--- config.mk ---
export PLATFORM = asap7
export DESIGN_NAME = serial_full_subtractor_flat
export DESIGN_NICKNAME = d
export VERILOG_FILES = /design/src/rtl/serial_full_subtractor_if.sv /design/src/rtl/serial_full_subtractor.sv /design/src/flat_wrapper.sv
export SDC_FILE = /design/constraint.sdc
export NUM_CORES = 1
export LEC_CHECK = 0
export BUFFER_PORTS_ARGS = -buffer_cell BUFx4_ASAP7_75t_R
export CORE_ASPECT_RATIO = 0.9
export CORE_MARGIN = 3
export CORE_UTILIZATION = 32
export CORNER = BC
export DETAILED_ROUTE_END_ITERATION = 16
export GPL_TIMING_DRIVEN = 0
export MAX_ROUTING_LAYER = M5
export PLACE_DENSITY = 0.61
export SYNTH_ARGS = -nofsm -noshare
export SYNTH_HDL_FRONTEND = slang
export SYNTH_SLANG_ARGS = --single-unit
export TNS_END_PERCENT = 100
--- constraint.sdc ---
# times in ps, capacitances in fF
create_clock -name clk -period 200 [get_ports clk]
set_input_delay 10 -clock clk [delete_from_list [all_inputs] [get_ports clk]]
set_output_delay 10 -clock clk [all_outputs]
set_load 2 [all_outputs]
--- src/rtl/serial_full_subtractor_if.sv ---
// Start/done handshake bundle for the bit-serial subtractor.
// The master issues operands; the slave returns the registered result.
interface serial_full_subtractor_if #(
    parameter int WIDTH = 4
);
    logic             start;
    logic [WIDTH-1:0] a;
    logic [WIDTH-1:0] b;
    logic             bin;
    logic             busy;
    logic             done;
    logic [WIDTH-1:0] diff;
    logic             bout;

    modport master (
        output start, a, b, bin,
        input  busy, done, diff, bout
    );

    modport slave (
        input  start, a, b, bin,
        output busy, done, diff, bout
    );
endinterface

--- src/rtl/serial_full_subtractor.sv ---
// Bit-serial a - b - bin: one full-subtractor cell plus a borrow flop,
// LSB first, WIDTH SHIFT cycles per operation, result held until next completion.
module serial_full_subtractor #(
    parameter int WIDTH = 4
) (
    input  logic                     clk,
    input  logic                     rst,
    serial_full_subtractor_if.slave  bus
);
    localparam int CNT_W = $clog2(WIDTH + 1);
    localparam logic [CNT_W-1:0] LAST_CNT = CNT_W'(WIDTH - 1);

    typedef enum logic [1:0] {
        IDLE  = 2'd0,
        SHIFT = 2'd1,
        DONE  = 2'd2
    } state_t;

    state_t           state_r;
    logic [WIDTH-1:0] sa_r;
    logic [WIDTH-1:0] sb_r;
    logic [WIDTH-1:0] sd_r;
    logic             br_r;
    logic [CNT_W-1:0] cnt_r;
    logic             busy_r;
    logic             done_r;
    logic [WIDTH-1:0] diff_r;
    logic             bout_r;

    logic             d_s;
    logic             br_next_s;
    logic [WIDTH:0]   sd_cat_s;
    logic [WIDTH-1:0] sd_next_s;

    function automatic logic fs_diff(input logic x, input logic y, input logic bi);
        return x ^ y ^ bi;
    endfunction

    function automatic logic fs_borrow(input logic x, input logic y, input logic bi);
        return (~x & y) | (~(x ^ y) & bi);
    endfunction

    // Full-subtractor cell on the current LSBs and next partial-result word.
    always_comb begin
        d_s       = fs_diff(sa_r[0], sb_r[0], br_r);
        br_next_s = fs_borrow(sa_r[0], sb_r[0], br_r);
        // Shifting the concatenation keeps the insert valid even when WIDTH is 1.
        sd_cat_s  = {d_s, sd_r} >> 1'b1;
        sd_next_s = sd_cat_s[WIDTH-1:0];
    end

    // Control FSM with all datapath and output registers.
    always_ff @(posedge clk) begin
        if (rst) begin
            state_r <= IDLE;
            sa_r    <= {WIDTH{1'b0}};
            sb_r    <= {WIDTH{1'b0}};
            sd_r    <= {WIDTH{1'b0}};
            br_r    <= 1'b0;
            cnt_r   <= {CNT_W{1'b0}};
            busy_r  <= 1'b0;
            done_r  <= 1'b0;
            diff_r  <= {WIDTH{1'b0}};
            bout_r  <= 1'b0;
        end else begin
            case (state_r)
                IDLE: begin
                    done_r <= 1'b0;
                    if (bus.start) begin
                        sa_r    <= bus.a;
                        sb_r    <= bus.b;
                        br_r    <= bus.bin;
                        cnt_r   <= {CNT_W{1'b0}};
                        sd_r    <= {WIDTH{1'b0}};
                        busy_r  <= 1'b1;
                        state_r <= SHIFT;
                    end else begin
                        busy_r  <= 1'b0;
                        state_r <= IDLE;
                    end
                end
                SHIFT: begin
                    sa_r  <= sa_r >> 1'b1;
                    sb_r  <= sb_r >> 1'b1;
                    br_r  <= br_next_s;
                    sd_r  <= sd_next_s;
                    cnt_r <= cnt_r + CNT_W'(1);
                    if (cnt_r == LAST_CNT) begin
                        diff_r  <= sd_next_s;
                        bout_r  <= br_next_s;
                        busy_r  <= 1'b0;
                        done_r  <= 1'b1;
                        state_r <= DONE;
                    end else begin
                        busy_r  <= 1'b1;
                        done_r  <= 1'b0;
                        state_r <= SHIFT;
                    end
                end
                DONE: begin
                    busy_r  <= 1'b0;
                    done_r  <= 1'b0;
                    state_r <= IDLE;
                end
                default: begin
                    busy_r  <= 1'b0;
                    done_r  <= 1'b0;
                    state_r <= IDLE;
                end
            endcase
        end
    end

    assign bus.busy = busy_r;
    assign bus.done = done_r;
    assign bus.diff = diff_r;
    assign bus.bout = bout_r;
endmodule

--- src/flat_wrapper.sv ---
// flat-port wrapper written by rule: the top's interface ports become plain ports
module serial_full_subtractor_flat 
#(
    parameter int WIDTH = 4
)
  (clk, rst, bus_start, bus_a, bus_b, bus_bin, bus_busy, bus_done, bus_diff, bus_bout);
  serial_full_subtractor_if #(.WIDTH(WIDTH)) bus_i ();
  input  logic clk;
  input  logic rst;
  input wire logic [$bits(bus_i.start)-1:0] bus_start;
  input wire logic [$bits(bus_i.a)-1:0] bus_a;
  input wire logic [$bits(bus_i.b)-1:0] bus_b;
  input wire logic [$bits(bus_i.bin)-1:0] bus_bin;
  output wire logic [$bits(bus_i.busy)-1:0] bus_busy;
  output wire logic [$bits(bus_i.done)-1:0] bus_done;
  output wire logic [$bits(bus_i.diff)-1:0] bus_diff;
  output wire logic [$bits(bus_i.bout)-1:0] bus_bout;
  assign bus_i.start = bus_start;
  assign bus_i.a = bus_a;
  assign bus_i.b = bus_b;
  assign bus_i.bin = bus_bin;
  assign bus_busy = bus_i.busy;
  assign bus_done = bus_i.done;
  assign bus_diff = bus_i.diff;
  assign bus_bout = bus_i.bout;
  serial_full_subtractor #(.WIDTH(WIDTH)) u_core (.clk(clk), .rst(rst), .bus(bus_i));
endmodule
--- asap7_excerpts/config.mk ---
# Some lines of asap7/config.mk
# The design's config.mk overrides what is set with ?=.
export DONT_USE_CELLS          = *x1p*_ASAP7* *xp*_ASAP7*
export DONT_USE_CELLS          += SDF* ICG*
export PLACE_DENSITY ?= 0.60
export MIN_ROUTING_LAYER       ?= M2
export MIN_CLK_ROUTING_LAYER   ?= M4
export MAX_ROUTING_LAYER       ?= M7
--- asap7_excerpts/tech.lef ---
# Some lines of asap7/lef/asap7_tech_1x_201209.lef
LAYER M1
  TYPE ROUTING ;
  DIRECTION VERTICAL ;
  PITCH 0.036 ;
  WIDTH 0.018 ;
END M1
LAYER M2
  TYPE ROUTING ;
  DIRECTION HORIZONTAL ;
  WIDTH 0.018 ;
  PITCH 0.045 0.036 ;
END M2
LAYER M3
  TYPE ROUTING ;
  DIRECTION VERTICAL ;
  PITCH 0.036 ;
  WIDTH 0.018 ;
END M3
LAYER M4
  TYPE ROUTING ;
  DIRECTION HORIZONTAL ;
  PITCH 0.048 ;
  WIDTH 0.024 ;
END M4
LAYER M5
  TYPE ROUTING ;
  DIRECTION VERTICAL ;
  PITCH 0.048 ;
  WIDTH 0.024 ;
END M5
LAYER M6
  TYPE ROUTING ;
  DIRECTION HORIZONTAL ;
  PITCH 0.064 ;
  WIDTH 0.032 ;
END M6
LAYER M7
  TYPE ROUTING ;
  DIRECTION VERTICAL ;
  PITCH 0.064 ;
  WIDTH 0.032 ;
  TYPE ROUTING ;
  DIRECTION VERTICAL ;
END M7
# Some lines of asap7/lef/asap7sc7p5t_28_R_1x_220121a.lef
SITE asap7sc7p5t
  CLASS CORE ;
  SIZE 0.054 BY 0.270 ;
END asap7sc7p5t
--- asap7_excerpts/setRC.tcl ---
# Some lines of asap7/setRC.tcl
# kohm/um and fF/um, for estimates until the routed wires are extracted.
set_layer_rc -layer M2 -resistance 4.62311E-02 -capacitance 1.84542E-01
set_layer_rc -layer M3 -resistance 3.63251E-02 -capacitance 1.53955E-01
set_layer_rc -layer M4 -resistance 2.03083E-02 -capacitance 1.89434E-01
set_layer_rc -layer M5 -resistance 1.93005E-02 -capacitance 1.71593E-01
set_layer_rc -layer M6 -resistance 1.18619E-02 -capacitance 1.76146E-01
set_layer_rc -layer M7 -resistance 1.25311E-02 -capacitance 1.47030E-01
set_wire_rc -signal -resistance 3.23151E-02 -capacitance 1.73323E-01
set_wire_rc -clock -resistance 5.13971E-02 -capacitance 1.44549E-01
--- asap7_excerpts/cells.lib ---
/* Excerpt of the cell library that the flow read, with its values unchanged. Cells: for some kinds
   of gate, the type with the most total area after synthesis of run 1. Some cells of the worst
   setup path after layout of run 1 are included. Some of that path's arcs have their delay table,
   with only the index points near the path's slews and loads. Further tables are examples, with
   their first few index points only. All files have the units and conditions of the first. Other
   cells, attributes and tables are omitted. */
/* asap7/lib/NLDM/asap7sc7p5t_AO_RVT_FF_nldm_211120.lib.gz */
library (asap7sc7p5t_AO_RVT_FF_nldm_211120) {
  delay_model : table_lookup;
  capacitive_load_unit (1,ff);
  leakage_power_unit : "1pW";
  time_unit : "1ps";
  voltage_unit : "1V";
  input_threshold_pct_fall : 50;
  input_threshold_pct_rise : 50;
  nom_temperature : 0;
  nom_voltage : 0.77;
  output_threshold_pct_fall : 50;
  output_threshold_pct_rise : 50;
  slew_lower_threshold_pct_fall : 10;
  slew_lower_threshold_pct_rise : 10;
  slew_upper_threshold_pct_fall : 90;
  slew_upper_threshold_pct_rise : 90;
  operating_conditions (PVT_0P77V_0C) {
    process : 1;
    temperature : 0;
    voltage : 0.77;
  }
  cell (AO221x1_ASAP7_75t_R) {
    area : 0.1458;
    leakage_power () {
      value : 77.6341;
    }
    pin (Y) {
      direction : output;
      function : "(A1 * A2) + (B1 * B2) + (C)";
    }
    pin (A1) {
      direction : input;
      capacitance : 0.524398;
    }
    pin (A2) {
      direction : input;
      capacitance : 0.490212;
    }
    pin (B1) {
      direction : input;
      capacitance : 0.570435;
    }
    pin (B2) {
      direction : input;
      capacitance : 0.537586;
    }
    pin (C) {
      direction : input;
      capacitance : 0.534412;
    }
  }
}
/* asap7/lib/NLDM/asap7sc7p5t_INVBUF_RVT_FF_nldm_220122.lib.gz */
library (asap7sc7p5t_INVBUF_RVT_FF_nldm_211120) {
  lu_table_template (delay_template_7x7_x1) {
    variable_1 : input_net_transition;
    variable_2 : total_output_net_capacitance;
  }
  cell (BUFx6f_ASAP7_75t_R) {
    area : 0.1458;
    pin (Y) {
      direction : output;
      function : "A";
      timing () {
        related_pin : "A";
        timing_sense : positive_unate;
        timing_type : combinational;
        cell_fall (delay_template_7x7_x1) {
          index_1 ("20, 40");
          index_2 ("5.76, 11.52");
          values ( \
            "18.0847, 20.795", \
            "22.59, 25.426" \
          );
        }
      }
    }
    pin (A) {
      direction : input;
      capacitance : 1.33316;
    }
  }
  cell (INVx1_ASAP7_75t_R) {
    area : 0.04374;
    leakage_power () {
      value : 32.6162;
    }
    pin (Y) {
      direction : output;
      function : "!A";
      timing () {
        related_pin : "A";
        timing_sense : negative_unate;
        timing_type : combinational;
        cell_fall (delay_template_7x7_x1) {
          index_1 ("10, 20");
          index_2 ("2.88, 5.76");
          values ( \
            "11.3697, 17.9746", \
            "14.3589, 21.2492" \
          );
        }
      }
    }
    pin (A) {
      direction : input;
      capacitance : 0.683716;
    }
  }
}
/* asap7/lib/NLDM/asap7sc7p5t_OA_RVT_FF_nldm_211120.lib.gz */
library (asap7sc7p5t_OA_RVT_FF_nldm_211120) {
  cell (OA211x2_ASAP7_75t_R) {
    area : 0.11664;
    leakage_power () {
      value : 109.87;
    }
    pin (Y) {
      direction : output;
      function : "(A1 * B * C) + (A2 * B * C)";
    }
    pin (A1) {
      direction : input;
      capacitance : 0.541166;
    }
    pin (A2) {
      direction : input;
      capacitance : 0.570419;
    }
    pin (B) {
      direction : input;
      capacitance : 0.437017;
    }
    pin (C) {
      direction : input;
      capacitance : 0.447261;
    }
  }
}
/* asap7/lib/NLDM/asap7sc7p5t_SIMPLE_RVT_FF_nldm_211120.lib.gz */
library (asap7sc7p5t_SIMPLE_RVT_FF_nldm_250407) {
  lu_table_template (delay_template_7x7) {
    variable_1 : input_net_transition;
    variable_2 : total_output_net_capacitance;
  }
  cell (NAND2x1_ASAP7_75t_R) {
    area : 0.08748;
    pin (Y) {
      direction : output;
      function : "(!A) + (!B)";
      timing () {
        related_pin : "B";
        timing_sense : negative_unate;
        timing_type : combinational;
        cell_rise (delay_template_7x7) {
          index_1 ("10, 20, 40");
          index_2 ("0.72, 1.44, 2.88");
          values ( \
            "7.80387, 9.91639, 13.8902", \
            "10.0462, 12.84, 17.2648", \
            "13.3297, 16.99, 22.7989" \
          );
        }
      }
    }
    pin (A) {
      direction : input;
      capacitance : 1.07898;
    }
    pin (B) {
      direction : input;
      capacitance : 1.08055;
    }
  }
  cell (OR5x1_ASAP7_75t_R) {
    area : 0.11664;
    pin (Y) {
      direction : output;
      function : "(A) + (B) + (C) + (D) + (E)";
      timing () {
        related_pin : "D";
        timing_sense : positive_unate;
        timing_type : combinational;
        cell_fall (delay_template_7x7) {
          index_1 ("20, 40");
          index_2 ("1.44, 2.88, 5.76");
          values ( \
            "36.7786, 41.9195, 50.4247", \
            "39.5975, 44.7668, 53.2798" \
          );
        }
      }
    }
    pin (A) {
      direction : input;
      capacitance : 0.56734;
    }
    pin (B) {
      direction : input;
      capacitance : 0.522478;
    }
    pin (C) {
      direction : input;
      capacitance : 0.520474;
    }
    pin (D) {
      direction : input;
      capacitance : 0.52088;
    }
    pin (E) {
      direction : input;
      capacitance : 0.561649;
    }
  }
}
/* asap7/lib/NLDM/asap7sc7p5t_SEQ_RVT_FF_nldm_220123.lib */
library (asap7sc7p5t_SEQ_RVT_FF_nldm_220123) {
  lu_table_template (delay_template_7x7) {
    variable_1 : input_net_transition;
    variable_2 : total_output_net_capacitance;
  }
  power_lut_template (passive_power_template_7x1) {
    variable_1 : input_transition_time;
  }
  cell (DFFHQNx1_ASAP7_75t_R) {
    area : 0.2916;
    leakage_power () {
      value : 150.698;
    }
    pin (QN) {
      direction : output;
      function : "IQN";
      timing () {
        related_pin : "CLK";
        timing_sense : non_unate;
        timing_type : rising_edge;
        cell_rise (delay_template_7x7) {
          index_1 ("20, 40, 80");
          index_2 ("0.72, 1.44, 2.88");
          values ( \
            "37.8917, 41.225, 46.6707", \
            "41.5975, 44.9369, 50.3807", \
            "46.4214, 49.7606, 55.2055" \
          );
        }
      }
    }
    pin (CLK) {
      direction : input;
      capacitance : 0.52201;
      internal_power () {
        when : "(!D * !QN)";
        fall_power (passive_power_template_7x1) {
          index_1 ("5, 10");
          values ( \
            "0.729938, 0.724046" \
          );
        }
      }
    }
    pin (D) {
      direction : input;
      capacitance : 0.62135;
    }
    ff (IQN,IQNN) {
      clocked_on : "CLK";
      next_state : "!D";
    }
  }
}
Yosys cells after proc, flatten, opt, wreduce, memory -nomap -nowiden
Cells that the tools add are included. Widths: inputs -> output; s select.

Input port bits: 12. Output and inout port bits: 7. Register bits after elaboration: 25.

Eq/ne operators: 3. Reductions and logical operators: 5. Add/subtract/negate cells: 1. Bitwise gates (word level): 8. Muxes and demuxes: 17.

Operators by type and width (number): $pmux 4 s2 (3); $mux 4 (3); $pmux 3 s2 (1); $mux 1 (5); $pmux 1 s2 (2); $pmux 2 s2 (1); $reduce_and 2->1 (2); $add 3x1->3 const B (1); $eq 3x2->1 const B (1); $mux 3 (1); $not 1->1 (3); $and 1x1->1 (2); $eq 2x1->1 const B (1); $logic_not 2->1 (1); $mux 2 (1); $ne 2x2->1 const B (1); $reduce_bool 2->1 (1); $reduce_or 2->1 (1); $xor 1x1->1 (2); $or 1x1->1 (1).

Depth between registers and ports, before layout
Gate-level depths: netlist of run 1.

Depth in word-level cells: 5. Mapped depth: 5.

Worst setup path after synthesis of run 1
No wires, ideal clock.

Path type: register to register. From: reg u_core.state_r[1]. To: reg u_core.bout_r (netlist: u_core.bus.bout). Stages on the path, launching flop included: 6. Data arrival time: 139.9 ps. Setup time: 15.2 ps. Data required time: 184.8 ps. Setup slack: 44.9 ps. Path through: DFFHQNx1 INVx1 OR5x1 BUFx6f NAND2x1 OA211x2.

Word-level cells in the longest chain between the ends: 2.

Ends and longest elaborated chain: start, declared (RTL line serial_full_subtractor.sv:19) `state_t state_r;`; start signal, assigned (RTL line serial_full_subtractor.sv:55) `state_r <= IDLE;`; start signal, assigned (RTL line serial_full_subtractor.sv:76) `state_r <= SHIFT;`; start signal, assigned (RTL line serial_full_subtractor.sv:79) `state_r <= IDLE;`; $eq 2x1->1 (RTL line serial_full_subtractor.sv:66) `case (state_r)`; $reduce_and 2->1 (no source line); end signal, assigned (RTL line serial_full_subtractor.sv:90) `bout_r <= br_next_s;`; end, declared (RTL line serial_full_subtractor.sv:28) `logic bout_r;`.

Every way passes these cells. A chain may end at the register's enable or synchronous reset.

Final worst setup path of run 1
From: reg u_core.state_r[1]. To: reg u_core.diff_r[2] (netlist: u_core.bus.diff[2]).

Word-level cells in the longest chain between the ends: 2.

Ends and longest elaborated chain: $eq 2x1->1 (RTL line serial_full_subtractor.sv:66); $reduce_and 2->1 (no source line); end signal, assigned (RTL line serial_full_subtractor.sv:63) `diff_r <= {WIDTH{1'b0}};`; end signal, assigned (RTL line serial_full_subtractor.sv:89) `diff_r <= sd_next_s;`; end, declared (RTL line serial_full_subtractor.sv:27) `logic [WIDTH-1:0] diff_r;`.

Every way passes these cells.

Use of the excerpt's cells after synthesis of run 1
Instances and area: DFFHQNx1 (number 23, area of all instances 6.707 µm²); INVx1 (number 21, area of all instances 0.919 µm²); OA211x2 (number 7, area of all instances 0.816 µm²); AO221x1 (number 5, area of all instances 0.729 µm²); NAND2x1 (number 8, area of all instances 0.700 µm²); BUFx6f (number 3, area of all instances 0.437 µm²); OR5x1 (number 1, area of all instances 0.117 µm²); types not in the excerpt (19) (number 48, area of all instances 5.468 µm²); all cells (number 116, area of all instances 15.892 µm²).

Cell delays on the worst setup path of the routed design of run 1
With extracted wires. A load is pins plus wire; the timer also models wire resistance, so a delay can differ from the table's value at that load.

Path type: register to register. Launch clock arrival: 36.1 ps.

Arcs: DFFHQNx1 (timing arc CLK to QN, edges rise to rise, wire delay to the input 0.0 ps, input transition 29.9 ps, fanout 2, output load 1.48 fF, cell delay 43.2 ps); INVx1 (timing arc A to Y, edges rise to fall, wire delay to the input 0.1 ps, input transition 17.5 ps, fanout 7, output load 4.91 fF, cell delay 18.1 ps); OR5x1 (timing arc D to Y, edges fall to fall, wire delay to the input 0.7 ps, input transition 28.6 ps, fanout 3, output load 3.46 fF, cell delay 44.6 ps); BUFx6f (timing arc A to Y, edges fall to fall, wire delay to the input 0.5 ps, input transition 26.6 ps, fanout 10, output load 10.23 fF, cell delay 21.3 ps); NAND2x1 (timing arc B to Y, edges fall to rise, wire delay to the input 1.2 ps, input transition 13.9 ps, fanout 1, output load 0.52 fF, cell delay 8.0 ps); OA211x2 (timing arc B to Y, edges rise to rise, wire delay to the input 0.0 ps, input transition 11.4 ps, fanout 1, output load 0.88 fF, cell delay 20.2 ps).

Data arrival time: 194.0 ps. Data required time: 231.1 ps. Setup slack: 37.1 ps.

==> results.sh, run 1 <==
export IMPL_syn_inst=116
export IMPL_async_reset_ff_share_pct=0
export IMPL_drt_pass1_iterations=4
export IMPL_crit_type="reg -> reg"
export IMPL_syn_cell_area_sq_um=15.89
export IMPL_ys_flop_type="DFFHQNx1"
export IMPL_avgSynthCellArea_sq_um=0.1370
export IMPL_fillers=241
export IMPL_end_kind="register"
export IMPL_route_detailed_drc=0
export IMPL_grt_ovfl_total=0
export IMPL_cts_resized=0
export IMPL_p_per_area_nw_per_um2=18140
export IMPL_power_frac_comb_pct=19.3
export IMPL_grt_pass1_wl_um=516
export IMPL_critical_path_max_fanout=10
export IMPL_outcome="completed"
export IMPL_intPower_uw=273.9
export IMPL_yosysMostFrequentCell="DFFHQNx1"
export IMPL_slew_viol_final=0
export IMPL_vias=1139
export IMPL_htreeDepth=1
export IMPL_rows=23
export IMPL_hold_path_class="in -> reg"
export IMPL_slew_headroom_pct=82.48
export IMPL_place_gp_congestion=0.4996
export IMPL_drtAntennaViolNets=0
export IMPL_wl_um=324
export IMPL_grt_max_degree=14
export IMPL_clkSinkCount=23
export IMPL_synth_top_cells_by_count="DFFHQNx1, INVx1, NAND2x1, OA211x2, AOI21x1"
export IMPL_synth_top_cells_by_area="DFFHQNx1, INVx1, OA211x2, AO221x1, OAI22x1"
export IMPL_grt_pass1_vias=1121
export IMPL_dp_hpwl_um=241.6
export IMPL_layout_nets=165
export IMPL_fin_crit_sh_pct=81.45
export IMPL_fp_dieH_um=12.69
export IMPL_coreArea_sq_um=45.94
export IMPL_viasPerCell=5.782
export IMPL_dieArea_sq_um=170.3
export IMPL_antenna_cells=0
export IMPL_num_io_pins=19
export IMPL_maxCapViolCount=0
export IMPL_die_x_um=13.43
export IMPL_dpl_cell_area_sq_um=18.97
export IMPL_yosysSeqAreaShare_pct=42.20
export IMPL_place_ws_ps=35.24
export IMPL_critPathRequiredTime_ps=231
export IMPL_worst_pin_slew_ps=56.07
export IMPL_seqPwrFrac_pct=50.9
export IMPL_path_clk_slew_ps=30
export IMPL_wl_per_cell_um=1.645
export IMPL_cp_startpoint="u_core.state_r[1]"
export IMPL_clock_skew_ps=2.502
export IMPL_yosys_area_top_type_share_pct=42.20
export IMPL_yosys_area_top_type="DFFHQNx1"
export IMPL_area_growth_pct=28.63
export IMPL_power_switching_uw=96.81
export IMPL_worst_slack_ps=37.11
export IMPL_p_leak_nw=11.80
export IMPL_pwr_share_clk_pct=29.9
export IMPL_fin_hold_ws_ps=6.946
export IMPL_final_setup_tns_ps=0
export IMPL_worstPathArrival_ps=194
export IMPL_grt_usage_pct=3.070
export IMPL_cts_buffer_depth=2
export IMPL_tritoncts="built"
export IMPL_layout_drive_gt1_share_pct=42.38
export IMPL_setup_viol=0
export IMPL_hold_viol_final=0
export IMPL_seq_area_sq_um=6.707
export IMPL_rsz0062_at_grt="false"
export IMPL_crit_path_start_kind="register"
export IMPL_p_sw_share_pct=26.11
export IMPL_yosysWarnings=1
export IMPL_clk_latency_ps=36
export IMPL_clock_fmax_ghz=6.139
export IMPL_drt_initial_drc_count=33
export IMPL_io_buffer_count=17
export IMPL_initial_utilization_pct=34.59
export IMPL_netlist_cell_type_count=26
export IMPL_final_cell_area_sq_um=20.44
export IMPL_vdd_drop_max_mv=5.268
export IMPL_ys_ff_latch=23
export IMPL_clockRootBuffer="BUFx2"
export IMPL_hp_start="bus_start"
export IMPL_multi_input_area_sq_um=7.450
export IMPL_timing_rr_start="u_core.state_r[1]"
export IMPL_synth_nets=129
export IMPL_cts_buffers=3
export IMPL_period_needed_ps=162.9
==> per-layer routing <==
metal  wire length [um]  vias to the layer above  GRT usage (%)
M7                    0                        -              -
M6                    0                        0              -
M5                   29                        0          1.844
M4                   16                       16         0.6982
M3                  153                       43          4.318
M2                  125                      611          4.729
M1                    -                      469              -
==> per-stage QoR <==
stage                     utilization (%)  power, mW  cells
after floorplan                         -     0.2437    116
after global placement              41.29     0.2579    179
after detailed placement            41.29     0.2586    179
after CTS                           44.49     0.3721    197
after global routing                44.49     0.3818    197
final                               44.49     0.3708    197
==> final timing paths <==
kind / end / slack, ps / depth (start not counted)
max: u_core.bus.diff[2] / 37 / 5
min: u_core.sa_r[2] / 7 / 4
max reg2reg: u_core.bus.diff[2] / 37 / 5
min reg2reg: u_core.sb_r[2] / 44 / 1
==> repair_timing <==
item | in CTS | in global routing
hold buffers | 14 | 0
setup buffers | 0 | 0
hold endpoints to repair | 7 | 0
==> placed cells by master (no fill, tap or decap), drive strengths merged <==
master / n
OR5: 1
OR3: 1
OR2: 1
AND3: 2
DFFHQN: 23
BUF: 42
AO221: 5
NOR2: 5
OA22: 4
AO32: 3
INV: 22
NAND2: 9
OA211: 7
AND2: 4
OR4: 1
FA: 1
AO21: 2
AOI21: 6
OAI21: 2
OAI22: 5
OA21: 3
AOI221: 2
==> critical path, cell delays in order (launching register included) <==
cell      delay [ps]
DFFHQNx1          43
INVx1             18
OR5x1             45
BUFx6f            21
NAND2x1            8
OA211x2           20
==> logic make-up after synthesis <==
group                    count (synthesis)  share of synthesized area (%)
AO/OA/AOI/OAI                           39                          31.65
adder cells (fa/ha/maj)                  1                          1.284
flip-flops                              23                          42.20
AND/OR/NAND/NOR                         24                          13.94
buffers and inverters                   29                          10.92
==> sequential cells by signal, summed over array words and instances (netlist names) <==
name	flops
u_core.br_r	1
u_core.bus.bout	1
u_core.bus.diff	4
u_core.bus.done	1
u_core.cnt_r	3
u_core.sa_r	4
u_core.sb_r	4
u_core.sd_r	3
u_core.state_r	2
==> area by class of cell <==
class	count	share of cell area (%)
flip-flops and latches	23	32.81
clock buffers	4	2.211
multi-input cells	64	36.45
well taps	46	6.562
repair buffers	31	13.48
plain buffers	7	3.709
inverters	22	4.779
==> power groups by stage <==
stage	logic (mW)	clock network [mW]	registers, mW
final	0.0714	0.111	0.189
after detailed placement	0.0633	0	0.195
after global placement	0.0627	0	0.195
after CTS	0.0714	0.112	0.189
after global routing	0.0751	0.117	0.189
after floorplan	0.0493	0	0.194
Note: power is estimated with default switching activity, not from simulation.
==> inputs of run 2 (changes only) <==
--- a/config.mk
+++ b/config.mk
@@ -13,7 +13,7 @@
 export DETAILED_ROUTE_END_ITERATION = 16
 export GPL_TIMING_DRIVEN = 0
 export MAX_ROUTING_LAYER = M5
-export PLACE_DENSITY = 0.61
+export PLACE_DENSITY = 0.62
 export SYNTH_ARGS = -nofsm -noshare
 export SYNTH_HDL_FRONTEND = slang
 export SYNTH_SLANG_ARGS = --single-unit
==> constraint.sdc (replaced) <==
# times in ps, capacitances in fF
create_clock -name clk -period 134 [get_ports clk]
set_input_delay 6.7 -clock clk [delete_from_list [all_inputs] [get_ports clk]]
set_output_delay 6.7 -clock clk [all_outputs]
set_load 2 [all_outputs]
==> run 2 against run 1 <==
Net effect:
- sequential share of layout area down 2.1 points
- die area unchanged
- fmax increased by 6.6%
- highest routed layer unchanged
- largest cell class unchanged
- final area up 6.9%
- count of clock-buffer cells in the layout did not move
- the run now ends with negative setup slack unresolved
- final cell count grew 6.1%
- sequential power grew 49%
- flip-flop and latch count unchanged
- first-iteration DRC count decreased by 55%
==> results.sh, run 2 (same netlist as run 1, synthesis figures left out) <==
export IMPL_place_ws_ps=-26.28
export IMPL_die_x_um=13.43
export IMPL_antenna_cells=0
export IMPL_wl_um=337
export IMPL_tritoncts="built"
export IMPL_grt_usage_pct=3.204
export IMPL_layout_nets=177
export IMPL_vias=1208
export IMPL_dieArea_sq_um=170.3
export IMPL_hold_viol_final=0
export IMPL_critPathBufInv=2
export IMPL_fp_dieH_um=12.69
export IMPL_fin_hold_ws_ps=0.6011
export IMPL_clk_latency_ps=36
export IMPL_fillers=248
export IMPL_slowest_delay_ps=43
export IMPL_slew_viol_final=0
export IMPL_path_cells="BUFx6f -> OR5x1 -> BUFx6f -> NAND2x1 -> OA211x2"
export IMPL_drt_initial_drc_count=15
export IMPL_critPathRequiredTime_ps=162
export IMPL_area_growth_pct=37.52
export IMPL_clockRootBuffer="BUFx2"
export IMPL_grt_pass1_wl_um=545
export IMPL_rsz0062_at_grt="true"
export IMPL_grt_max_degree=14
export IMPL_route_detailed_drc=0
export IMPL_clock_skew_ps=3.649
export IMPL_num_io_pins=19
export IMPL_layout_common_cells="DFFHQNx1, INVx1, BUFx3, BUFx4, BUFx2"
export IMPL_outcome="complete, but fails checks"
export IMPL_htreeDepth=1
export IMPL_layout_commonest_cell="DFFHQNx1"
export IMPL_crit_slowest_cell="DFFHQNx1"
export IMPL_path_clk_slew_ps=31
export IMPL_grt_pass1_vias=1153
export IMPL_worst_slack_ps=-18.85
export IMPL_crit_top_cell="BUFx6f"
export IMPL_viasPerCell=5.780
export IMPL_dp_hpwl_um=243.9
export IMPL_hold_path_class="in -> reg"
export IMPL_multi_input_area_sq_um=7.567
export IMPL_p_per_area_nw_per_um2=25840
export IMPL_initial_utilization_pct=34.59
export IMPL_slew_headroom_pct=87.11
export IMPL_setup_viol=20
export IMPL_hp_start="bus_a[2]"
export IMPL_critical_path_max_fanout=8
export IMPL_cts_buffers=3
export IMPL_cts_buffer_depth=2
export IMPL_path_delay_family="simple AND/OR/NAND/NOR gates"
export IMPL_end_kind="register"
export IMPL_failed_checks="negative setup slack"
export IMPL_crit_type="reg -> reg"
export IMPL_fin_crit_sh_pct=114.1
export IMPL_cp_startpoint="u_core.state_r[0]"
export IMPL_drtAntennaViolNets=0
export IMPL_rows=23
export IMPL_seq_area_sq_um=6.707
export IMPL_layout_drive_gt1_share_pct=48.47
export IMPL_wl_per_cell_um=1.612
export IMPL_p_total_uw=564.8
export IMPL_maxCapViolCount=0
export IMPL_io_buffer_count=17
export IMPL_place_gp_congestion=0.5057
export IMPL_clock_fmax_ghz=6.542
export IMPL_stdcell_count=209
export IMPL_worstPathArrival_ps=181
export IMPL_clkSinkCount=23
export IMPL_grt_ovfl_total=0
export IMPL_drt_pass1_iterations=3
export IMPL_utilization_pct=47.57
export IMPL_crit_path_start_kind="register"
export IMPL_p_leak_nw=13.70
export IMPL_worst_pin_slew_ps=41.25
export IMPL_vdd_drop_max_mv=9.356
export IMPL_period_needed_ps=152.8
export IMPL_coreArea_sq_um=45.94
export IMPL_timing_rr_start="u_core.state_r[0]"
export IMPL_dp_cells=179
## run 2: area by class of cell
cell class                      instances  area share (%)
Timing Repair Buffer                   44           18.55
Buffer                                  6           3.069
Tap cell                               46           6.137
Inverter                               22           4.870
Sequential cell                        23           30.69
Clock buffer                            4           2.068
Multi-Input combinational cell         64           34.62
## run 2: path summary, 6_finish.rpt
kind                                            to  slack, ps  cells past startpoint
worst min-delay path                u_core.sa_r[2]        0.6                      4
worst max-delay path            u_core.bus.diff[1]        -19                      5
worst max register to register  u_core.bus.diff[1]        -19                      5
worst min register to register      u_core.sb_r[2]         44                      1
## run 2: metal layers
metal | global-route usage, % | share of wire, % | wire [um]
M7 | - | 0 | 0
M6 | - | 0 | 0
M5 | 1.330 | 7.1 | 24
M4 | 0.9774 | 7.7 | 26
M3 | 4.771 | 48 | 161
M2 | 4.924 | 37 | 124
## run 2: repair_timing
item / in CTS / in global routing
cloned: 1 / 0
hold buffers: 9 / 0
endpoints found under the hold margin: 7 / 0
setup buffers: 11 / 6
setup endpoints to repair: 17 / 22
gates resized for setup: 5 / 1
pin swaps: 7 / 4
## run 2: metrics by stage
| step | instance area (sq um) | setup TNS, ps |
|---|---|---|
| 3_3_place_gp | 19.14 | -177.5 |
| 2_1_floorplan | 16.07 | -94.53 |
| 3_5_place_dp | 19.14 | -179.5 |
| 5_1_grt | 21.86 | -257.9 |
| 6_report | 21.86 | -180.8 |
| 4_1_cts | 21.45 | -168.1 |
## run 2: where the power goes
part | internal, mW | switching [mW]
sequential | 0.273 | 0.00914
clock | 0.0812 | 0.0832
combinational | 0.0640 | 0.0547
## run 2: tightest hold or removal path: stages
cell and delay [ps]:
BUFx2 10, BUFx4 17, OAI22x1 10, AOI21x1 7
==> inputs of run 3 (changes only) <==
--- a/config.mk
+++ b/config.mk
@@ -6,6 +6,7 @@
 export NUM_CORES = 1
 export LEC_CHECK = 0
 export BUFFER_PORTS_ARGS = -buffer_cell BUFx4_ASAP7_75t_R
+export CAP_MARGIN = 5
 export CORE_ASPECT_RATIO = 0.9
 export CORE_MARGIN = 3
 export CORE_UTILIZATION = 32
@@ -17,4 +18,4 @@
 export SYNTH_ARGS = -nofsm -noshare
 export SYNTH_HDL_FRONTEND = slang
 export SYNTH_SLANG_ARGS = --single-unit
-export TNS_END_PERCENT = 100
+export TNS_END_PERCENT = 1
==> constraint.sdc (replaced) <==
# times in ps, capacitances in fF
create_clock -name clk -period 134 [get_ports clk]
set_input_delay 26.8 -clock clk [delete_from_list [all_inputs] [get_ports clk]]
set_output_delay 26.8 -clock clk [all_outputs]
set_load 2 [all_outputs]
==> run 3 against run 2 <==
Net effect:
- the run still ends with negative setup slack unresolved
- wire length is 5.6% lower
- count of clock-buffer cells in the layout stayed put
- flip-flop and latch count stayed put
- fmax is 1.7% lower
- sequential power hardly changed
- clock skew is 0.25 ps higher
==> results.sh, run 3 (same netlist as run 1, synthesis figures left out) <==
export IMPL_outcome="complete, but fails checks"
export IMPL_failed_checks="negative setup slack"
export IMPL_viasPerCell=5.989
export IMPL_period_needed_ps=155.6
export IMPL_fillers=235
export IMPL_vias=1126
export IMPL_io_buffer_count=17
export IMPL_num_io_pins=19
export IMPL_path_clk_slew_ps=31
export IMPL_slew_headroom_pct=87.37
export IMPL_route_detailed_drc=0
export IMPL_seq_area_sq_um=6.707
export IMPL_cts_buffer_depth=2
export IMPL_grt_max_degree=14
export IMPL_layout_drive_gt1_share_pct=40.85
export IMPL_coreArea_sq_um=45.94
export IMPL_rsz0062_at_grt="true"
export IMPL_p_per_area_nw_per_um2=27040
export IMPL_grt_ovfl_total=0
export IMPL_die_x_um=13.43
export IMPL_drtAntennaViolNets=0
export IMPL_clock_fmax_ghz=6.428
export IMPL_crit_type="reg -> reg"
export IMPL_multi_input_area_sq_um=7.509
export IMPL_layout_nets=156
export IMPL_clkSinkCount=23
export IMPL_rows=23
export IMPL_antenna_cells=0
export IMPL_hold_buffers=0
export IMPL_crit_path_start_kind="register"
export IMPL_critPathRequiredTime_ps=163
export IMPL_m4WireLength_um=30
export IMPL_fin_hold_ws_ps=8.853
export IMPL_grt_usage_pct=2.991
export IMPL_clk_latency_ps=37
export IMPL_clock_skew_ps=3.903
export IMPL_worstPathArrival_ps=184
export IMPL_drt_m2_wl_um=118
export IMPL_final_cell_area_sq_um=20.12
export IMPL_layout_commonest_cell="DFFHQNx1"
export IMPL_tritoncts="built"
export IMPL_htreeDepth=1
export IMPL_fin_crit_sh_pct=116.1
export IMPL_clockRootBuffer="BUFx2"
export IMPL_end_kind="register"
export IMPL_setup_viol=18
export IMPL_fp_dieH_um=12.69
export IMPL_cts_buffers=3
export IMPL_vdd_drop_max_mv=6.746
export IMPL_hold_viol_final=0
export IMPL_dieArea_sq_um=170.3
export IMPL_dpl_cell_area_sq_um=18.97
export IMPL_maxCapViolCount=0
export IMPL_critical_path_max_fanout=9
export IMPL_p_leak_nw=12.17
export IMPL_grt_pass1_vias=1007
export IMPL_grt_pass1_wl_um=502
export IMPL_slew_viol_final=0
export IMPL_worst_slack_ps=-21.56
export IMPL_initial_utilization_pct=34.59
export IMPL_area_growth_pct=26.61
export IMPL_drt_initial_drc_count=24
export IMPL_dp_hpwl_um=243.4
export IMPL_place_gp_congestion=0.4995
export IMPL_drt_pass1_iterations=4
export IMPL_p_total_uw=544.1
export IMPL_hold_path_class="in -> reg"
export IMPL_worst_pin_slew_ps=40.43
export IMPL_layout_common_cells="DFFHQNx1, INVx1, BUFx4"
export IMPL_wl_per_cell_um=1.691
export IMPL_wl_um=318
export IMPL_wl_m3_um=133
run 3: final timing paths:
path                                         from         endpoint  slack [ps]  depth (start not counted)
worst min-delay path                     bus_b[1]   u_core.sb_r[1]           9                          3
worst max-delay path            u_core.state_r[1]  u_core.bus.bout         -22                          5
worst max register to register  u_core.state_r[1]  u_core.bus.bout         -22                          5
worst min register to register     u_core.sb_r[2]   u_core.sb_r[2]          43                          1
run 3: cell type report:
type | count | share of cell area, %
clock buffer | 4 | 2.246
multi-input combinational | 64 | 37.32
timing repair buffer | 22 | 11.38
inverter | 22 | 5.290
sequential | 23 | 33.33
tap | 46 | 6.667
buffer | 7 | 3.768
run 3: worst max-delay path: stages (launching register included):
cell      delay (ps)
DFFHQNx1          46
INVx2             13
OR5x1             39
BUFx6f            19
NAND2x1            8
OA211x2           20
run 3: through the flow:
| step | setup TNS, ps | utilization (%) | instances | setup slack [ps] |
|---|---|---|---|---|
| 4_1_cts | -192.8 | 43.76 | 188 | -20.16 |
| 5_1_grt | -292.8 | 43.80 | 188 | -25.00 |
| 3_3_place_gp | -343.9 | 41.29 | 179 | -30.58 |
| 3_5_place_dp | -355.8 | 41.29 | 179 | -31.22 |
| 2_1_floorplan | -187.8 | - | 116 | -21.08 |
| 6_report | -204.6 | 43.80 | 188 | -21.56 |
run 3: where the power goes:
part	internal, mW	switching, mW	leakage (nW)
Sequential	0.273	0.00901	3.74
Combinational	0.0489	0.0501	8.07
Clock	0.0813	0.0821	0.359
Total	0.403	0.141	12.2
run 3: per-layer routing:
metal | track usage [%] | vias up | share of wire, %
M7 | - | - | 0
M6 | - | 0 | 0
M5 | 1.844 | 0 | 12
M3 | 3.657 | 52 | 42
M1 | - | 451 | -
M2 | 4.702 | 602 | 37
M4 | 1.257 | 21 | 9.4
run 3: timing repair:
item,CTS,global route
gates cloned,0,0
resized for setup,13,1
setup buffers,5,0
pin swaps,5,1
setup endpoints to repair,27,24
